### src/rtl/bg_vram_responder_pkg.sv
// Shared constants, slot state and tag types for the background VRAM responder.
// Source index is layer*4+kind; layer 0 char is source 0.
package bg_vram_pkg;

    localparam int NUM_LAYERS = 4;
    localparam int NUM_KINDS  = 4;
    localparam int NUM_SRC    = NUM_LAYERS * NUM_KINDS;
    localparam int SRC_W      = 4;

    localparam logic [1:0] KIND_CHAR = 2'd0;
    localparam logic [1:0] KIND_PAL  = 2'd1;
    localparam logic [1:0] KIND_TLO  = 2'd2;
    localparam logic [1:0] KIND_THI  = 2'd3;

    typedef logic [SRC_W-1:0] src_t;

    typedef enum logic [1:0] {
        SRC_IDLE   = 2'd0,
        SRC_PEND   = 2'd1,
        SRC_FLIGHT = 2'd2
    } srcState_t;

    typedef struct packed {
        logic valid;
        src_t src;
    } tag_t;

    function automatic src_t src_idx(input logic [1:0] layer, input logic [1:0] kind);
        return {layer, kind};
    endfunction

endpackage

### src/rtl/bg_vram_responder_if.sv
// Source-side and VRAM-side signal bundle of the background VRAM responder.
// slave = responder view, master = layer controllers plus VRAM view.
interface bg_vram_responder_if #(
    parameter int ADDR_W = 16,
    parameter int DATA_W = 8
);
    import bg_vram_pkg::*;

    logic [NUM_SRC-1:0]        req_valid;
    logic [NUM_SRC*ADDR_W-1:0] req_addr;
    logic [NUM_SRC-1:0]        req_ready;
    logic [NUM_SRC-1:0]        rsp_valid;
    logic [DATA_W-1:0]         rsp_data;
    logic                      mem_req;
    logic [ADDR_W-1:0]         mem_addr;
    logic                      mem_gnt;
    logic [DATA_W-1:0]         mem_rdata;

    modport slave (
        input  req_valid, req_addr, mem_gnt, mem_rdata,
        output req_ready, rsp_valid, rsp_data, mem_req, mem_addr
    );

    modport master (
        output req_valid, req_addr, mem_gnt, mem_rdata,
        input  req_ready, rsp_valid, rsp_data, mem_req, mem_addr
    );

endinterface

### src/rtl/bg_vram_responder_arb.sv
// 16-way arbiter: first requester found scanning upward from ptr (wrapping).
// A constant ptr of zero turns it into lowest-index-wins fixed priority.
module bg_vram_rr_arb
    import bg_vram_pkg::*;
(
    input  logic [NUM_SRC-1:0] req,
    input  src_t               ptr,
    output logic [NUM_SRC-1:0] gnt,
    output src_t               idx,
    output logic               any
);

    src_t cand;

    always_comb begin
        gnt  = '0;
        idx  = '0;
        any  = 1'b0;
        cand = '0;
        for (int i = 0; i < NUM_SRC; i++) begin
            cand = ptr + src_t'(i);
            if (!any && req[cand]) begin
                any       = 1'b1;
                idx       = cand;
                gnt[cand] = 1'b1;
            end
        end
    end

endmodule

### src/rtl/bg_vram_responder.sv
// Arbitrates 16 background fetch sources onto one VRAM read port and routes data back.
// Define BG_VRAM_FIXED_PRIO_EN for fixed priority (lowest source wins) instead of round-robin.
module bg_vram_responder
    import bg_vram_pkg::*;
#(
    parameter int ADDR_W  = 16,
    parameter int DATA_W  = 8,
    parameter int MEM_LAT = 2
)
(
    input logic               clk,
    input logic               reset,
    bg_vram_responder_if.slave bus
);

    srcState_t          state    [NUM_SRC];
    srcState_t          stateNxt [NUM_SRC];
    logic [ADDR_W-1:0]  slotAddr [NUM_SRC];
    logic [NUM_SRC-1:0] pend;
    logic [NUM_SRC-1:0] win;
    src_t               winIdx;
    src_t               ptr;
    logic               anyPend;
    logic               issue;
    tag_t               tagPipe  [MEM_LAT+1];

    always_comb begin
        pend          = '0;
        bus.req_ready = '0;
        for (int s = 0; s < NUM_SRC; s++) begin
            pend[s]          = (state[s] == SRC_PEND);
            bus.req_ready[s] = (state[s] == SRC_IDLE);
        end
    end

    bg_vram_rr_arb arb (
        .req (pend),
        .ptr (ptr),
        .gnt (win),
        .idx (winIdx),
        .any (anyPend)
    );

    assign issue        = anyPend & bus.mem_gnt;
    assign bus.mem_req  = anyPend;
    assign bus.mem_addr = anyPend ? slotAddr[winIdx] : '0;

    always_comb begin
        for (int s = 0; s < NUM_SRC; s++) begin
            stateNxt[s] = state[s];
            unique case (state[s])
                SRC_IDLE:   if (bus.req_valid[s]) stateNxt[s] = SRC_PEND;
                SRC_PEND:   if (issue && win[s]) stateNxt[s] = SRC_FLIGHT;
                SRC_FLIGHT: if (bus.rsp_valid[s]) stateNxt[s] = SRC_IDLE;
                default:    stateNxt[s] = SRC_IDLE;
            endcase
        end
    end

    always_ff @(posedge clk or posedge reset) begin
        if (reset) begin
            for (int s = 0; s < NUM_SRC; s++) begin
                state[s]    <= SRC_IDLE;
                slotAddr[s] <= '0;
            end
        end else begin
            for (int s = 0; s < NUM_SRC; s++) begin
                state[s] <= stateNxt[s];
                if (bus.req_valid[s] && state[s] == SRC_IDLE)
                    slotAddr[s] <= bus.req_addr[s*ADDR_W +: ADDR_W];
            end
        end
    end

`ifdef BG_VRAM_FIXED_PRIO_EN
    assign ptr = '0;
`else
    always_ff @(posedge clk or posedge reset) begin
        if (reset)
            ptr <= '0;
        else if (issue)
            ptr <= winIdx + src_t'(1);
    end
`endif

    // mem_rdata for a grant arrives MEM_LAT edges after the grant edge
    always_ff @(posedge clk or posedge reset) begin
        if (reset) begin
            for (int i = 0; i <= MEM_LAT; i++)
                tagPipe[i] <= '0;
        end else begin
            tagPipe[0] <= '{valid: issue, src: winIdx};
            for (int i = 1; i <= MEM_LAT; i++)
                tagPipe[i] <= tagPipe[i-1];
        end
    end

    always_ff @(posedge clk or posedge reset) begin
        if (reset) begin
            bus.rsp_valid <= '0;
            bus.rsp_data  <= '0;
        end else begin
            bus.rsp_valid <= '0;
            if (tagPipe[MEM_LAT].valid) begin
                bus.rsp_valid[tagPipe[MEM_LAT].src] <= 1'b1;
                bus.rsp_data                        <= bus.mem_rdata;
            end
        end
    end

endmodule

### src/flat_wrapper.sv
// flat-port wrapper written by rule: the top's interface ports become plain ports
module bg_vram_responder_flat import bg_vram_pkg::*;
#(
    parameter int ADDR_W  = 16,
    parameter int DATA_W  = 8,
    parameter int MEM_LAT = 2
)
  (clk, reset, bus_req_valid, bus_req_addr, bus_mem_gnt, bus_mem_rdata, bus_req_ready, bus_rsp_valid, bus_rsp_data, bus_mem_req, bus_mem_addr);
  bg_vram_responder_if #(.ADDR_W(ADDR_W), .DATA_W(DATA_W)) bus_i ();
  input logic clk;
  input logic reset;
  input wire logic [$bits(bus_i.req_valid)-1:0] bus_req_valid;
  input wire logic [$bits(bus_i.req_addr)-1:0] bus_req_addr;
  input wire logic [$bits(bus_i.mem_gnt)-1:0] bus_mem_gnt;
  input wire logic [$bits(bus_i.mem_rdata)-1:0] bus_mem_rdata;
  output wire logic [$bits(bus_i.req_ready)-1:0] bus_req_ready;
  output wire logic [$bits(bus_i.rsp_valid)-1:0] bus_rsp_valid;
  output wire logic [$bits(bus_i.rsp_data)-1:0] bus_rsp_data;
  output wire logic [$bits(bus_i.mem_req)-1:0] bus_mem_req;
  output wire logic [$bits(bus_i.mem_addr)-1:0] bus_mem_addr;
  assign bus_i.req_valid = bus_req_valid;
  assign bus_i.req_addr = bus_req_addr;
  assign bus_i.mem_gnt = bus_mem_gnt;
  assign bus_i.mem_rdata = bus_mem_rdata;
  assign bus_req_ready = bus_i.req_ready;
  assign bus_rsp_valid = bus_i.rsp_valid;
  assign bus_rsp_data = bus_i.rsp_data;
  assign bus_mem_req = bus_i.mem_req;
  assign bus_mem_addr = bus_i.mem_addr;
  bg_vram_responder #(.ADDR_W(ADDR_W), .DATA_W(DATA_W), .MEM_LAT(MEM_LAT)) u_core (.clk(clk), .reset(reset), .bus(bus_i));
endmodule
### config.mk
export PLATFORM = ihp-sg13g2
export DESIGN_NAME = bg_vram_responder_flat
export DESIGN_NICKNAME = d
export VERILOG_FILES = /design/src/rtl/bg_vram_responder_pkg.sv /design/src/rtl/bg_vram_responder_if.sv /design/src/rtl/bg_vram_responder_arb.sv /design/src/rtl/bg_vram_responder.sv /design/src/flat_wrapper.sv
export SDC_FILE = /design/constraint.sdc
export NUM_CORES = 1
export LEC_CHECK = 0
export BUFFER_PORTS_ARGS = -buffer_cell sg13g2_buf_4
export CELL_PAD_IN_SITES_DETAIL_PLACEMENT = 0
export CELL_PAD_IN_SITES_GLOBAL_PLACEMENT = 1
export CORE_ASPECT_RATIO = 1.1
export CORE_MARGIN = 20
export CORE_UTILIZATION = 30
export CTS_BUF_LIST = sg13g2_buf_16
export CTS_CLUSTER_DIAMETER = 40
export DETAILED_ROUTE_END_ITERATION = 10
export MAX_ROUTING_LAYER = Metal4
export PLACE_DENSITY = 0.57
export SETUP_SLACK_MARGIN = 0.02
export SKIP_LAST_GASP = 1
export SLEW_MARGIN = 20
export SYNTH_ARGS = -nofsm -noshare
export SYNTH_HDL_FRONTEND = slang
export SYNTH_HIERARCHICAL = 1
export SYNTH_SLANG_ARGS = --single-unit
### constraint.sdc
create_clock -name clk -period 13 [get_ports clk]
set_clock_uncertainty 0.1 [all_clocks]
set_input_delay 1.3 -clock clk [delete_from_list [all_inputs] [get_ports clk]]
set_output_delay 1.3 -clock clk [all_outputs]
set_load 0.02 [all_outputs]
### ihp-sg13g2_excerpts/config.mk
# Excerpt of ihp-sg13g2/config.mk
# The design's config.mk overrides what is set with ?=.
export DONT_USE_CELLS += \
sg13g2_lgcp_1 \
sg13g2_sighold \
sg13g2_slgcp_1 \
sg13g2_dfrbp_2
export IO_PLACER_V ?= Metal2
export IO_PLACER_H ?= Metal3
export CORE_MARGIN ?= 17.5
export PLACE_DENSITY ?= 0.65
export MIN_ROUTING_LAYER    ?= Metal2
export MAX_ROUTING_LAYER    ?= Metal5
### ihp-sg13g2_excerpts/tech.lef
# Excerpt of ihp-sg13g2/lef/sg13g2_tech.lef
LAYER Metal2
  TYPE ROUTING ;
  DIRECTION VERTICAL ;
  PITCH 0.48 ;
  WIDTH 0.20 ;
END Metal2
LAYER Metal3
  TYPE ROUTING ;
  DIRECTION HORIZONTAL ;
  PITCH 0.42 ;
  WIDTH 0.20 ;
END Metal3
LAYER Metal4
  TYPE ROUTING ;
  DIRECTION VERTICAL ;
  PITCH 0.48 ;
  WIDTH 0.20 ;
END Metal4
LAYER Metal5
  TYPE ROUTING ;
  DIRECTION HORIZONTAL ;
  PITCH 0.42 ;
  WIDTH 0.20 ;
END Metal5
# Excerpt of ihp-sg13g2/lef/sg13g2_stdcell.lef
SITE CoreSite
  CLASS CORE ;
  SIZE 0.48 BY 3.78 ;
END CoreSite
### ihp-sg13g2_excerpts/setRC.tcl
# Excerpt of ihp-sg13g2/setRC.tcl
# kohm/um and pF/um, for estimates until the routed wires are extracted.
set_layer_rc -layer Metal2 -resistance 2.53519E-03 -capacitance 1.69121E-04
set_layer_rc -layer Metal3 -resistance 1.54329E-03 -capacitance 1.82832E-04
set_layer_rc -layer Metal4 -resistance 6.31424E-04 -capacitance 1.66454E-04
set_layer_rc -layer Metal5 -resistance 6.84051E-04 -capacitance 8.57431E-05
set_wire_rc -signal -resistance 2.07259E-03 -capacitance 1.73072E-04
set_wire_rc -clock -resistance 2.48603E-03 -capacitance 1.44812E-04
### ihp-sg13g2_excerpts/cells.lib
/* An excerpt, not the whole library; the values are those that the flow read. It holds, for a
   selection of cell families, the type with the most instances after synthesis (run 1). Some cells
   of the worst setup path after layout (run 1) are included. Some of that path's arcs have their
   delay table, with only the index points near the path's slews and loads. Of an arc's conditions,
   only those that set its delay on the path are kept. Everything else is left out. */
/* ihp-sg13g2/lib/sg13g2_stdcell_typ_1p20V_25C.lib */
library (sg13g2_stdcell_typ_1p20V_25C) {
  delay_model : table_lookup;
  capacitive_load_unit (1,pf);
  leakage_power_unit : "1pW";
  time_unit : "1ns";
  voltage_unit : "1V";
  nom_temperature : 25;
  nom_voltage : 1.2;
  operating_conditions (sg13g2_stdcell_typ_1p20V_25C) {
    process : 1;
    temperature : 25;
    voltage : 1.2;
  }
  lu_table_template (TIMING_DELAY_7x7ds1) {
    variable_1 : input_net_transition;
    variable_2 : total_output_net_capacitance;
  }
  cell (sg13g2_a21o_1) {
    area : 12.7008;
    pin (X) {
      direction : "output";
      function : "((A1*A2)+B1)";
      max_capacitance : 0.3;
      timing () {
        related_pin : "B1";
        timing_sense : positive_unate;
        timing_type : combinational;
        when : "(A1 * !A2)";
        cell_rise (TIMING_DELAY_7x7ds1) {
          index_1 ("0.174, 0.3294, 0.6408, 1.263");
          index_2 ("0.001, 0.0234, 0.039");
          values ( \
            "0.1082, 0.178382, 0.221807", \
            "0.137853, 0.21279, 0.256154", \
            "0.178423, 0.263195, 0.306937", \
            "0.22932, 0.331993, 0.376173" \
          );
        }
      }
    }
    pin (A1) {
      direction : "input";
      capacitance : 0.00271758;
    }
    pin (A2) {
      direction : "input";
      capacitance : 0.00280734;
    }
    pin (B1) {
      direction : "input";
      capacitance : 0.00263163;
    }
  }
  cell (sg13g2_buf_4) {
    area : 14.5152;
    pin (X) {
      direction : "output";
      function : "A";
      max_capacitance : 1.2;
      timing () {
        related_pin : "A";
        timing_sense : positive_unate;
        timing_type : combinational;
        cell_rise (TIMING_DELAY_7x7ds1) {
          index_1 ("0.0186, 0.0966");
          index_2 ("0.001, 0.0936");
          values ( \
            "0.0708627, 0.146472", \
            "0.112562, 0.189354" \
          );
        }
      }
    }
    pin (A) {
      direction : "input";
      capacitance : 0.00370215;
    }
  }
  cell (sg13g2_dfrbpq_1) {
    area : 48.9888;
    cell_leakage_power : 510.516;
    pin (Q) {
      direction : "output";
      function : "IQ";
      max_capacitance : 0.3;
    }
    pin (CLK) {
      direction : "input";
      capacitance : 0.00276968;
    }
    pin (D) {
      direction : "input";
      capacitance : 0.00141962;
    }
    pin (RESET_B) {
      direction : "input";
      capacitance : 0.00508666;
    }
    ff (IQ,IQN) {
      clear : "RESET_B'";
      clocked_on : "CLK";
      next_state : "D";
    }
  }
  cell (sg13g2_inv_1) {
    area : 5.4432;
    pin (Y) {
      direction : "output";
      function : "!(A)";
      max_capacitance : 0.3;
      timing () {
        related_pin : "A";
        timing_sense : negative_unate;
        timing_type : combinational;
        cell_fall (TIMING_DELAY_7x7ds1) {
          index_1 ("0.0186, 0.0966");
          index_2 ("0.001, 0.0234");
          values ( \
            "0.0198838, 0.0721482", \
            "0.0396842, 0.11785" \
          );
        }
      }
    }
    pin (A) {
      direction : "input";
      capacitance : 0.00286745;
    }
  }
  cell (sg13g2_mux2_1) {
    area : 18.144;
    cell_leakage_power : 246.339;
    pin (X) {
      direction : "output";
      function : "(!S*A0)+(S*A1)";
      max_capacitance : 0.3;
      timing () {
        related_pin : "A1";
        timing_sense : positive_unate;
        timing_type : combinational;
        cell_fall (TIMING_DELAY_7x7ds1) {
          index_1 ("0.0186, 0.0966");
          index_2 ("0.0234, 0.039");
          values ( \
            "0.171768, 0.209285", \
            "0.204437, 0.242149" \
          );
        }
      }
    }
    pin (A0) {
      direction : "input";
      capacitance : 0.00278055;
    }
    pin (A1) {
      direction : "input";
      capacitance : 0.00288461;
    }
    pin (S) {
      direction : "input";
      capacitance : 0.00505031;
    }
  }
  cell (sg13g2_nand2_1) {
    area : 7.2576;
    cell_leakage_power : 81.2456;
    pin (Y) {
      direction : "output";
      function : "!(A*B)";
      max_capacitance : 0.3;
    }
    pin (A) {
      direction : "input";
      capacitance : 0.00288593;
    }
    pin (B) {
      direction : "input";
      capacitance : 0.00297812;
    }
  }
  cell (sg13g2_nor2_1) {
    area : 7.2576;
    cell_leakage_power : 82.9235;
    pin (Y) {
      direction : "output";
      function : "!(A+B)";
      max_capacitance : 0.3;
    }
    pin (A) {
      direction : "input";
      capacitance : 0.00304068;
    }
    pin (B) {
      direction : "input";
      capacitance : 0.00291906;
    }
  }
  cell (sg13g2_nor4_2) {
    area : 21.7728;
    pin (Y) {
      direction : "output";
      function : "!(A+B+C+D)";
      max_capacitance : 0.6;
      timing () {
        related_pin : "A";
        timing_sense : negative_unate;
        timing_type : combinational;
        cell_rise (TIMING_DELAY_7x7ds1) {
          index_1 ("0.0186, 0.0966, 0.174");
          index_2 ("0.001, 0.0468");
          values ( \
            "0.111204, 0.386114", \
            "0.13666, 0.41212", \
            "0.153314, 0.431654" \
          );
        }
      }
    }
    pin (A) {
      direction : "input";
      capacitance : 0.00575888;
    }
    pin (B) {
      direction : "input";
      capacitance : 0.00571716;
    }
    pin (C) {
      direction : "input";
      capacitance : 0.00567206;
    }
    pin (D) {
      direction : "input";
      capacitance : 0.00553397;
    }
  }
}
## Word-level counts from Yosys, hierarchy flattened

Index checks and enable logic that the tools add are counted.

| storage, ports and cells | value |
|---|---|
| memory bits (writable) | 0 |
| ROM bits | 0 |
| output and inout bits | 57 |
| word-level logic and storage cells | 483 |
| bits in registers | 331 |
| bits in latches | 0 |
| memories | 0 |

| cells by class | value |
|---|---|
| reduce and logical (&&, ||, !) cells | 111 |
| multipliers | 0 |
| add/sub/neg operators | 16 |
| $lt $le $gt $ge | 35 |
| eq/ne operators | 80 |
| shift operators | 0 |
| multiplexer cells | 183 |
| div/mod/pow operators | 0 |
| bitwise operators | 17 |

Operators by type and width:

| cell | number |
|---|---|
| $mux 16 | 20 |
| $or 16x16->16 | 15 |
| $mux 2 | 48 |
| $pmux 2 s3 | 16 |
| $lt 4x5->1 const B | 17 |
| $demux 1 s4 | 17 |
| $ge 4x1->1 const B | 17 |
| $bmux 1 s4 | 16 |
| $bmux 16 s4 | 1 |
| $logic_and 1x1->1 | 64 |
| $mux 4 | 16 |
| $ne 2x1->1 const B | 32 |
| $mux 1 | 49 |
| $reduce_and 3->1 | 16 |
| $add 4x4->4 const B | 8 |
| $eq 2x1->1 const B | 16 |
| $eq 2x2->1 const B | 16 |
| $logic_not 2->1 | 16 |
| $ne 2x2->1 const B | 16 |
| $add 4x3->4 const B | 4 |
| $logic_not 1->1 | 15 |
| $add 4x1->4 const B | 2 |
| $add 4x2->4 const B | 2 |
| $ge 5x5->1 const B | 1 |
| other kinds (2) | 2 |

## Logic depth before layout (Yosys ltp)

Gate-level depths: netlist (run 1).

| depth | value |
|---|---|
| depth in word-level cells | 54 |
| gate-level depth with buffers | 22 |
| gate-level depth less buffers | 13 |

## Cells and area by module

Netlist (run 1), hierarchy kept.

Modules (own cells, without submodules):

| module | sequential area each (sq um) | cells each | instances | area each (sq um) |
|---|---|---|---|---|
| bg_vram_responder | 16215.3 | 1053 | 1 | 27143.3 |
| bg_vram_rr_arb | 0.0 | 679 | 1 | 7922.3 |

## Worst setup path before layout (run 1)

OpenSTA, ideal clock, no wires.

| timing path | value |
|---|---|
| path kind | reg-to-output |
| from | register u_core.ptr[0] |
| to | output port bus_mem_addr[0] |
| setup slack | 8.883 ns |
| path buffers | 7 |
| cell stages (with the launch flop) | 19 |
| arrival | 2.717 ns |
| path through | dfrbpq_1 > buf_8 > buf_4 > nor3_1 > xnor2_1 > mux4_1 > buf_2 > nor3_2 > and4_1 > buf_1 > buf_2 > a221oi_1 > and2_1 > a22oi_1 > buf_16 > buf_8 > mux4_1 > mux2_1 > a21o_1 |

| on the way | value |
|---|---|
| cells in the longest elaborated chain, start to end | 53 |
| elaborated cells between the ends (all ways) | 114 |
| those cells by class | add/sub: 15; mux: 68; bitwise: 1; reduce/logical: 30 |

Ends and longest elaborated chain:

| item | line | source |
|---|---|---|
| start: declaration | bg_vram_responder.sv:22 | `src_t ptr;` |
| start signal: assignment | bg_vram_responder.sv:82 | `ptr <= winIdx + src_t'(1);` |
| parallel branches: the longest is 47 deep, another holds $add 4x1->4 | - |  |
| $mux 4 * | bg_vram_responder_arb.sv:22 | `if (!any && req[cand]) begin` |
| via u_core.winIdx[0] | bg_vram_responder.sv:21 | `src_t winIdx;` |
| $not 4->5 (not written as such) * | bg_vram_responder.sv:46 | `assign bus.mem_addr = anyPend ? slotAddr[winIdx] : '0;` |
| $bmux 16 s4 * | bg_vram_responder.sv:46 |  |
| $mux 16 (not written as such) * (2 in a row) | bg_vram_responder.sv:46 |  |
| $mux 16 * | bg_vram_responder.sv:46 |  |
| end: declaration | flat_wrapper.sv:20 | `output wire logic [$bits(bus_i.mem_addr)-1:0] bus_mem_addr;` |

Mark *: on every way through the listed nets, which the timed path passes. The select of a mux whose other input is x is not followed.

## Worst setup path in the final report (run 1)

Ends and elaborated chain as after synthesis.

## Cells and area after synthesis (run 1), for the excerpt's cell types

Instances and area:

| library cell | number | area of all instances (sq um) |
|---|---|---|
| dfrbpq_1 | 331 | 16215.3 |
| mux2_1 | 319 | 5787.9 |
| nand2_1 | 123 | 892.7 |
| nor2_1 | 111 | 805.6 |
| buf_4 | 49 | 711.2 |
| inv_1 | 39 | 212.3 |
| a21o_1 | 17 | 215.9 |
| nor4_2 | 4 | 87.1 |
| types not in the excerpt (27) | 739 | 10137.6 |
| total | 1732 | 35065.6 |

## Worst setup path after layout (run 1), arc by arc

Extracted parasitics: loads include the wires, and delays are computed at the effective capacitance, not at the whole load.

| start of the path | value |
|---|---|
| path kind | reg-to-output |
| clock arrival at the launching flip-flop | 0.3142 ns |

Arc by arc:

| library cell | timing arc | transitions | input wire delay (ns) | input slew (ns) | output load (pF) | arc delay (ns) |
|---|---|---|---|---|---|---|
| dfrbpq_1 | CLK -> Q | rise -> rise | 0.0000 | 0.0223 | 0.0518 | 0.3018 |
| buf_1 | A -> X | rise -> rise | 0.0004 | 0.2141 | 0.0497 | 0.2521 |
| buf_1 | A -> X | rise -> rise | 0.0004 | 0.2074 | 0.0680 | 0.3012 |
| mux4_1 | S0 -> X | rise -> fall | 0.0002 | 0.2806 | 0.0219 | 0.3600 |
| mux2_2 | A1 -> X | fall -> fall | 0.0004 | 0.1046 | 0.0184 | 0.1868 |
| mux2_1 | A1 -> X | fall -> fall | 0.0003 | 0.0594 | 0.0354 | 0.2172 |
| nor4_2 | A -> Y | fall -> rise | 0.0008 | 0.1259 | 0.0254 | 0.2903 |
| nand4_1 | B -> Y | rise -> fall | 0.0005 | 0.2662 | 0.0246 | 0.3543 |
| nor4_2 | B -> Y | fall -> rise | 0.0003 | 0.3082 | 0.0448 | 0.4500 |
| nor4_1 | D -> Y | rise -> fall | 0.0008 | 0.4302 | 0.0076 | 0.1320 |
| a22oi_1 | A1 -> Y | fall -> rise | 0.0001 | 0.1233 | 0.0845 | 0.5772 |
| buf_1 | A -> X | rise -> rise | 0.0050 | 0.7184 | 0.0584 | 0.3535 |
| buf_1 | A -> X | rise -> rise | 0.0011 | 0.2437 | 0.0442 | 0.2426 |
| buf_1 | A -> X | rise -> rise | 0.0007 | 0.1854 | 0.0329 | 0.1995 |
| buf_1 | A -> X | rise -> rise | 0.0004 | 0.1404 | 0.0438 | 0.2181 |
| mux4_1 | S0 -> X | rise -> rise | 0.0004 | 0.1835 | 0.0056 | 0.2073 |
| inv_1 | A -> Y | rise -> fall | 0.0001 | 0.0470 | 0.0050 | 0.0382 |
| a221oi_1 | A2 -> Y | fall -> rise | 0.0000 | 0.0264 | 0.0266 | 0.3492 |
| a21o_1 | B1 -> X | rise -> rise | 0.0011 | 0.3852 | 0.0104 | 0.1773 |
| buf_4 | A -> X | rise -> rise | 0.0002 | 0.0632 | 0.0230 | 0.1127 |

| at the end point | value |
|---|---|
| arrival | 5.6490 ns |
| data required time | 11.6000 ns |
| setup slack | 5.9510 ns |

==> impl_metrics.py, run 1 <==
metrics = {
    "sta": {
        "worstMarginPinSlew_ns": 0.718,
        "rsz0062_at_grt": "false",
        "slew_viol_final": 0,
        "totalNegativeSetupSlack_ns": 0,
        "slew-limit-headroom": 0.713,
        "fin_crit_ns": 7.05,
        "hold_viol_final": 0,
        "clock.fmax_mhz": 142,
        "drv_fanout": 1,
        "fin_crit_sh": 0.542,
        "setup_viol_count_final": 0,
    },
    "route": {
        "dr.pass1.iters": 5,
        "drc_errors": 0,
        "drtAntennaViolNets": 0,
        "vias_per_cell": 6.99,
        "drtIter0Drc": 879,
        "vias": 15800,
        "post_drt_wl_per_cell_um": 46.5,
        "drt_wl_total_mm": 105,
    },
    "power": {
        "powerDensity_nw_per_um2": 68.1,
        "cellLeakagePower_nw": 4800,
        "pwr-share-seq": 0.454,
        "p_int_w": 0.00256,
        "swShare": 0.153,
        "comb_power_share": 0.023,
        "p_switching_w": 0.000462,
        "peakVddDrop_mv": 1.99,
        "clkPwrFrac": 0.523,
    },
    "global_route": {
        "grt_pass1_vias": 17000,
        "grt_pass1_wl_mm": 147,
        "gr-total-overflow": 0,
        "grt_max_degree": 17,
        "antenna_found_initial": 0,
        "grt_util_all_layers": 0.127,
    },
    "critical_path": {
        "rr_worst_depth": 15,
        "cpMostUsedCell": "buf_1",
        "critical_path_buf_inv_count": 8,
        "path_cells": "buf_1, buf_1, mux4_1, mux2_2, mux2_1, nor4_2, nand4_1, nor4_2, nor4_1, a22oi_1, buf_1, buf_1, buf_1, buf_1, mux4_1, inv_1, a221oi_1, a21o_1, buf_4",
        "r2r_slack_ns": 8.53,
        "worstPathRequired_ns": 11.60,
        "r2r-end": "u_core/ptr[3]",
        "startpoint": "u_core/ptr[0]",
        "endpoint": "bus_mem_addr[0]",
        "crit_cells": 19,
        "cp.arrival_ns": 5.65,
        "crit_path_end_kind": "output pin",
        "critPathMaxStageDelay_ns": 0.58,
        "path_max_fanout": 8,
        "rr_startpoint": "u_core/ptr[0]",
        "path_class": "reg2out",
        "crit_family": "buffers and inverters",
        "crit_path_start_kind": "flop",
        "crit_path_top_delay_cell": "a22oi_1",
    },
    "clocking": {
        "postCtsSetupRepairBufs": 0,
        "ctsResizeCount": 0,
        "clock_latency_ns": 0.33,
        "tritoncts": "done",
        "cts_sinks": 331,
        "cts_buffer_depth": 3,
        "numCtsBuffers": 83,
        "holdBufCountCts": 0,
        "path_clk_slew_ns": 0.02,
        "cts_root_buf": "buf_16",
        "cts_max_level": 4,
    },
    "finish": {
        "nets": 2490,
        "fillers": 7031,
        "regArea_um2": 16200,
        "final_area_um2": 44400,
        "drive_above_1_share": 0.211,
        "layout_common_cells": "buf_4, dfrbpq_1, mux2_1",
        "multi_input_area_um2": 16600,
        "synthToLayoutAreaGrowth_pct": 26.6,
        "diodes": 0,
        "final_common_cell": "buf_4",
    },
    "yosys": {
        "syn_avg_cell_area_um2": 20.2,
        "synth_ff_type": "dfrbpq_1",
        "netlist_area_um2": 35100,
        "syn-num-nets": 2015,
        "synth-seq-cells": 331,
        "muxShareOfSynthArea": 0.260,
        "synth_comb_area_leader": "multiplexers",
        "yosysTopAreaCell": "dfrbpq_1",
        "synth_cell_type_count": 35,
        "synth_compound_area_frac": 0.0570,
        "synth_warnings": 5,
        "synth.area.top_cells": "dfrbpq_1, mux2_1, mux4_1",
        "ys_seq_area_frac": 0.462,
        "synth_cells": 1732,
        "yosysTopAreaCellShare": 0.462,
        "yosys.area_share.simple": 0.149,
        "synth_xor_area_frac": 0.00538,
    },
    "status": {
        "violations": "fanout limit",
        "status": "finished, violations left",
    },
    "worst_hold_path": {
        "min_path_cells": 0,
        "hp-class": "reg2reg",
    },
    "placement": {
        "dp_hpwl_mm": 86.5,
        "placed_cell_area_um2": 39500,
        "numPortBuffers": 339,
        "place_congestion": 0.744,
    },
    "floorplanning": {
        "num_io_pins": 340,
        "well_tap_count": 0,
        "die_area_um2": 146000,
        "dieHeight_um": 399,
        "rows": 94,
        "initial_core_util": 0.303,
        "die_w_um": 366,
        "core-area_um2": 116000,
    },
    "flow_run": {
        "drv_cap": 0,
    },
}
==> per-layer routing <==
metal	up-vias	routed length (µm)	part of all wire	track usage
Metal1	7682	-	-	-
Metal5	-	0	0	-
Metal2	7610	52300	0.50	0.217
Metal3	513	48500	0.46	0.154
Metal4	0	4320	0.041	0.00516
==> per-stage QoR <==
step,worst slack (ns),hold slack [ns],std cells,utilization,total power [W]
after floorplan,5.82,0.0836,1732,-,0.00141
after global placement,6.49,0.0857,2122,0.342,0.00145
after detailed placement,6.34,0.0842,2122,0.342,0.00145
after CTS,5.94,0.0765,2262,0.384,0.00303
after global routing,5.48,0.0929,2262,0.384,0.00308
final,5.95,0.0900,2262,0.384,0.00302
==> how the worst min path moves through the flow <==
| stage | startpoint | endpoint | slack [ns] |
|---|---|---|---|
| 3_3_place_gp | u_core/tagPipe[12] | u_core/tagPipe[7] | 0.09 |
| 2_1_floorplan | u_core/tagPipe[5] | u_core/tagPipe[0] | 0.08 |
| 6_report | u_core/tagPipe[10] | u_core/tagPipe[5] | 0.09 |
| 3_5_place_dp | u_core/tagPipe[6] | u_core/tagPipe[1] | 0.08 |
| 5_1_grt | u_core/tagPipe[6] | u_core/tagPipe[1] | 0.09 |
| 4_1_cts | u_core/tagPipe[10] | u_core/tagPipe[5] | 0.08 |
==> state kept, by name, summed over array words and instances, names as in the netlist <==
signal                flops
u_core/slotAddr         256
u_core/bus.rsp_data       8
u_core/bus.rsp_valid     16
u_core/ptr                4
u_core/state             32
u_core/tagPipe           15
==> synth_stat cells (3+ instances only) <==
cell / n
a21o_1: 17
a21oi_1: 22
a221oi_1: 40
a22oi_1: 34
and2_1: 30
and4_1: 12
buf_1: 62
buf_16: 5
buf_2: 38
buf_4: 49
buf_8: 15
dfrbpq_1: 331
inv_1: 39
mux2_1: 319
mux4_1: 87
nand2_1: 123
nand2b_1: 53
nand3_1: 68
nand3b_1: 4
nand4_1: 42
nor2_1: 111
nor2b_1: 32
nor3_1: 54
nor3_2: 3
nor4_1: 32
nor4_2: 4
o21ai_1: 70
or2_1: 15
xnor2_1: 10
xor2_1: 3
==> layout make-up <==
class                           count  share of cell area
Clock buffer                      101               0.103
Clock inverter                     39             0.00711
Inverter                           39             0.00478
Multi-Input combinational cell   1193               0.373
Sequential cell                   331               0.365
Timing Repair Buffer              559               0.147
==> power groups by stage <==
stage	logic [W]	clock network, W	registers, W
5_1_grt	0.0000745	0.00164	0.00137
3_5_place_dp	0.0000705	0	0.00138
3_3_place_gp	0.0000705	0	0.00138
6_report	0.0000696	0.00158	0.00137
2_1_floorplan	0.00000959	0	0.00140
4_1_cts	0.0000707	0.00159	0.00137
==> kinds of logic (layout without fill, tap and decap cells) <==
| family | after synthesis | in the layout |
|---|---|---|
| buf+inv | 208 | 738 |
| mux | 407 | 407 |
| simple gates | 590 | 590 |
| xor+xnor | 13 | 13 |
| flops | 331 | 331 |
| compound gates | 183 | 183 |
Power figures use the tool's default switching activity.
==> run 2, diff against run 1 <==
--- a/config.mk
+++ b/config.mk
@@ -15,7 +15,7 @@
 export CTS_CLUSTER_DIAMETER = 40
 export DETAILED_ROUTE_END_ITERATION = 10
 export MAX_ROUTING_LAYER = Metal4
-export PLACE_DENSITY = 0.57
+export PLACE_DENSITY = 0.59
 export SETUP_SLACK_MARGIN = 0.02
 export SKIP_LAST_GASP = 1
 export SLEW_MARGIN = 20
==> constraint.sdc (replaced) <==
create_clock -name clk -period 6 [get_ports clk]
set_clock_uncertainty 0.1 [all_clocks]
set_input_delay 0.6 -clock clk [delete_from_list [all_inputs] [get_ports clk]]
set_output_delay 0.6 -clock clk [all_outputs]
set_load 0.02 [all_outputs]
==> impl_metrics.py, run 2 (synthesis results as in run 1) <==
metrics = {
    "floorplanning": {
        "num_io_pins": 340,
        "die_area_um2": 146000,
        "initial_core_util": 0.303,
        "die_w_um": 366,
        "well_tap_count": 0,
        "core-area_um2": 116000,
        "dieHeight_um": 399,
        "rows": 94,
    },
    "placement": {
        "place_congestion": 0.754,
        "dp_cells": 2125,
        "dp_hpwl_mm": 87.5,
        "numPortBuffers": 339,
    },
    "finish": {
        "nets": 2494,
        "largest_reg_flops": 256,
        "top_register": "u_core/slotAddr",
        "reg_top3": "u_core/slotAddr: 256 flops, u_core/state: 32 flops, u_core/bus.rsp_valid: 16 flops",
        "drive_above_1_share": 0.210,
        "finalNonFillerCells": 2253,
        "layout_common_cells": "buf_4, dfrbpq_1, mux2_1",
        "final_common_cell": "buf_4",
        "synthToLayoutAreaGrowth_pct": 24.9,
    },
    "global_route": {
        "gr-total-overflow": 0,
        "grt_max_degree": 17,
        "antenna_found_initial": 0,
        "grt_util_all_layers": 0.127,
        "grt_pass1_wl_mm": 146,
        "grt_pass1_vias": 17000,
    },
    "clocking": {
        "cts_max_level": 4,
        "ctsResizeCount": 0,
        "cts_root_buf": "buf_16",
        "numCtsBuffers": 81,
        "cts_buffer_depth": 3,
        "path_clk_slew_ns": 0.02,
        "tritoncts": "done",
        "cts_sinks": 331,
        "clock_latency_ns": 0.33,
    },
    "status": {
        "violations": "fanout limit",
        "status": "finished, violations left",
    },
    "sta": {
        "rsz0062_at_grt": "false",
        "slew-limit-headroom": 0.692,
        "setup_viol_count_final": 0,
        "drv_fanout": 1,
        "slew_viol_final": 0,
        "clock.fmax_mhz": 185,
        "fin_crit_sh": 0.899,
        "totalNegativeSetupSlack_ns": 0,
        "hold_viol_final": 0,
        "worstMarginPinSlew_ns": 0.773,
        "fin_crit_ns": 5.40,
    },
    "critical_path": {
        "cpMostUsedCell": "buf_1",
        "crit_path_start_kind": "flop",
        "worstPathRequired_ns": 5.30,
        "path_max_fanout": 8,
        "cp.arrival_ns": 4.70,
        "crit_path_end_kind": "output pin",
        "crit_path_top_delay_cell": "nor4_2",
        "path_class": "reg2out",
        "critPathMaxStageDelay_ns": 0.44,
        "path_cells": "buf_1, buf_1, inv_1, xnor2_1, buf_1, mux4_1, nand4_1, nor4_2, a21oi_1, a21oi_1, or4_1, buf_1, buf_1, buf_1, nor2b_1, nand3_1, nand3_1, a22oi_1, buf_4",
    },
    "route": {
        "dr.pass1.iters": 5,
        "drtIter0Drc": 953,
        "drc_errors": 0,
        "drt_wl_total_mm": 105,
        "vias_per_cell": 6.97,
        "post_drt_wl_per_cell_um": 46.5,
        "vias": 15700,
        "drtAntennaViolNets": 0,
    },
    "power": {
        "cellLeakagePower_nw": 4830,
        "swShare": 0.153,
        "p_switching_w": 0.000932,
        "peakVddDrop_mv": 8.43,
        "comb_power_share": 0.025,
        "clkPwrFrac": 0.487,
        "pwr-share-seq": 0.488,
        "powerDensity_nw_per_um2": 139,
        "p_int_w": 0.00516,
    },
    "flow_run": {
        "drv_cap": 0,
    },
    "worst_hold_path": {
        "hp-class": "reg2reg",
    },
}
run 2: cell types whose count changed in the layout (fill, tap and decap cells not counted), sizes merged:
| cell | before | now |
|---|---|---|
| dlygate4sd3 | 0 | 1 |
| buf | 660 | 649 |
| antennanp | 0 | 1 |
run 2: critical path, delay by kind of cell (launching register included):
family                    cells  cell delay [ns]
AOI/OAI and AO/OA             3             0.45
xor gates and xnor gates      1             0.20
muxes                         1             0.35
and+or+nand+nor               6             1.42
DFF                           1             0.20
buffers and inverters         8             1.78
run 2: per-layer routing:
layer | GRT usage | wire length [µm]
Metal5 | - | 0
Metal2 | 0.214 | 52000
Metal3 | 0.155 | 48700
Metal4 | 0.00467 | 4070
run 2: worst paths after layout:
check                                   start                   end  slack (ns)  depth (start not counted)
max in group asynchronous               reset  u_core/slotAddr[151]        4.13                          7
min reg2reg                u_core/tagPipe[12]     u_core/tagPipe[7]        0.08                          0
max reg2reg                     u_core/ptr[2]         u_core/ptr[3]        1.83                         18
min                        u_core/tagPipe[12]     u_core/tagPipe[7]        0.08                          0
max                             u_core/ptr[2]       bus_mem_addr[7]        0.60                         19
min in group asynchronous               reset  u_core/slotAddr[139]        0.62                          3
run 2: what timing repair did:
item	CTS	global route
endpoints found under the setup margin	0	1
hold buffers	0	1
setup buffers	0	2
endpoints found under the hold margin	0	1
run 2: layout make-up:
type | instances | area [µm²]
timing repair buffer | 565 | 6620
fill | 7049 | 71800
sequential | 331 | 16200
inverter | 39 | 214
clock buffer | 85 | 3860
multi-input combinational | 1193 | 16600
antenna | 1 | 5.44
clock inverter | 39 | 323
run 2: stage by stage:
| step | hold slack [ns] | area [µm²] | power [W] | utilization | setup slack (ns) |
|---|---|---|---|---|---|
| after floorplan | 0.0836 | 35100 | 0.00304 | - | 2.28 |
| after global placement | 0.0848 | 39600 | 0.00315 | 0.342 | 0.727 |
| after detailed placement | 0.0842 | 39600 | 0.00315 | 0.342 | 0.733 |
| after CTS | 0.0903 | 43700 | 0.00612 | 0.378 | 0.362 |
| after global routing | 0.0374 | 43800 | 0.00622 | 0.379 | 0.258 |
| final | 0.0769 | 43800 | 0.00610 | 0.379 | 0.603 |
run 2: power groups by stage:
stage / Sequential, W / Combinational (W) / Clock, W
6_report: 0.00297 / 0.000151 / 0.00297
4_1_cts: 0.00297 / 0.000154 / 0.00299
2_1_floorplan: 0.00302 / 0.0000205 / 0
5_1_grt: 0.00297 / 0.000161 / 0.00308
3_3_place_gp: 0.00300 / 0.000153 / 0
3_5_place_dp: 0.00300 / 0.000153 / 0
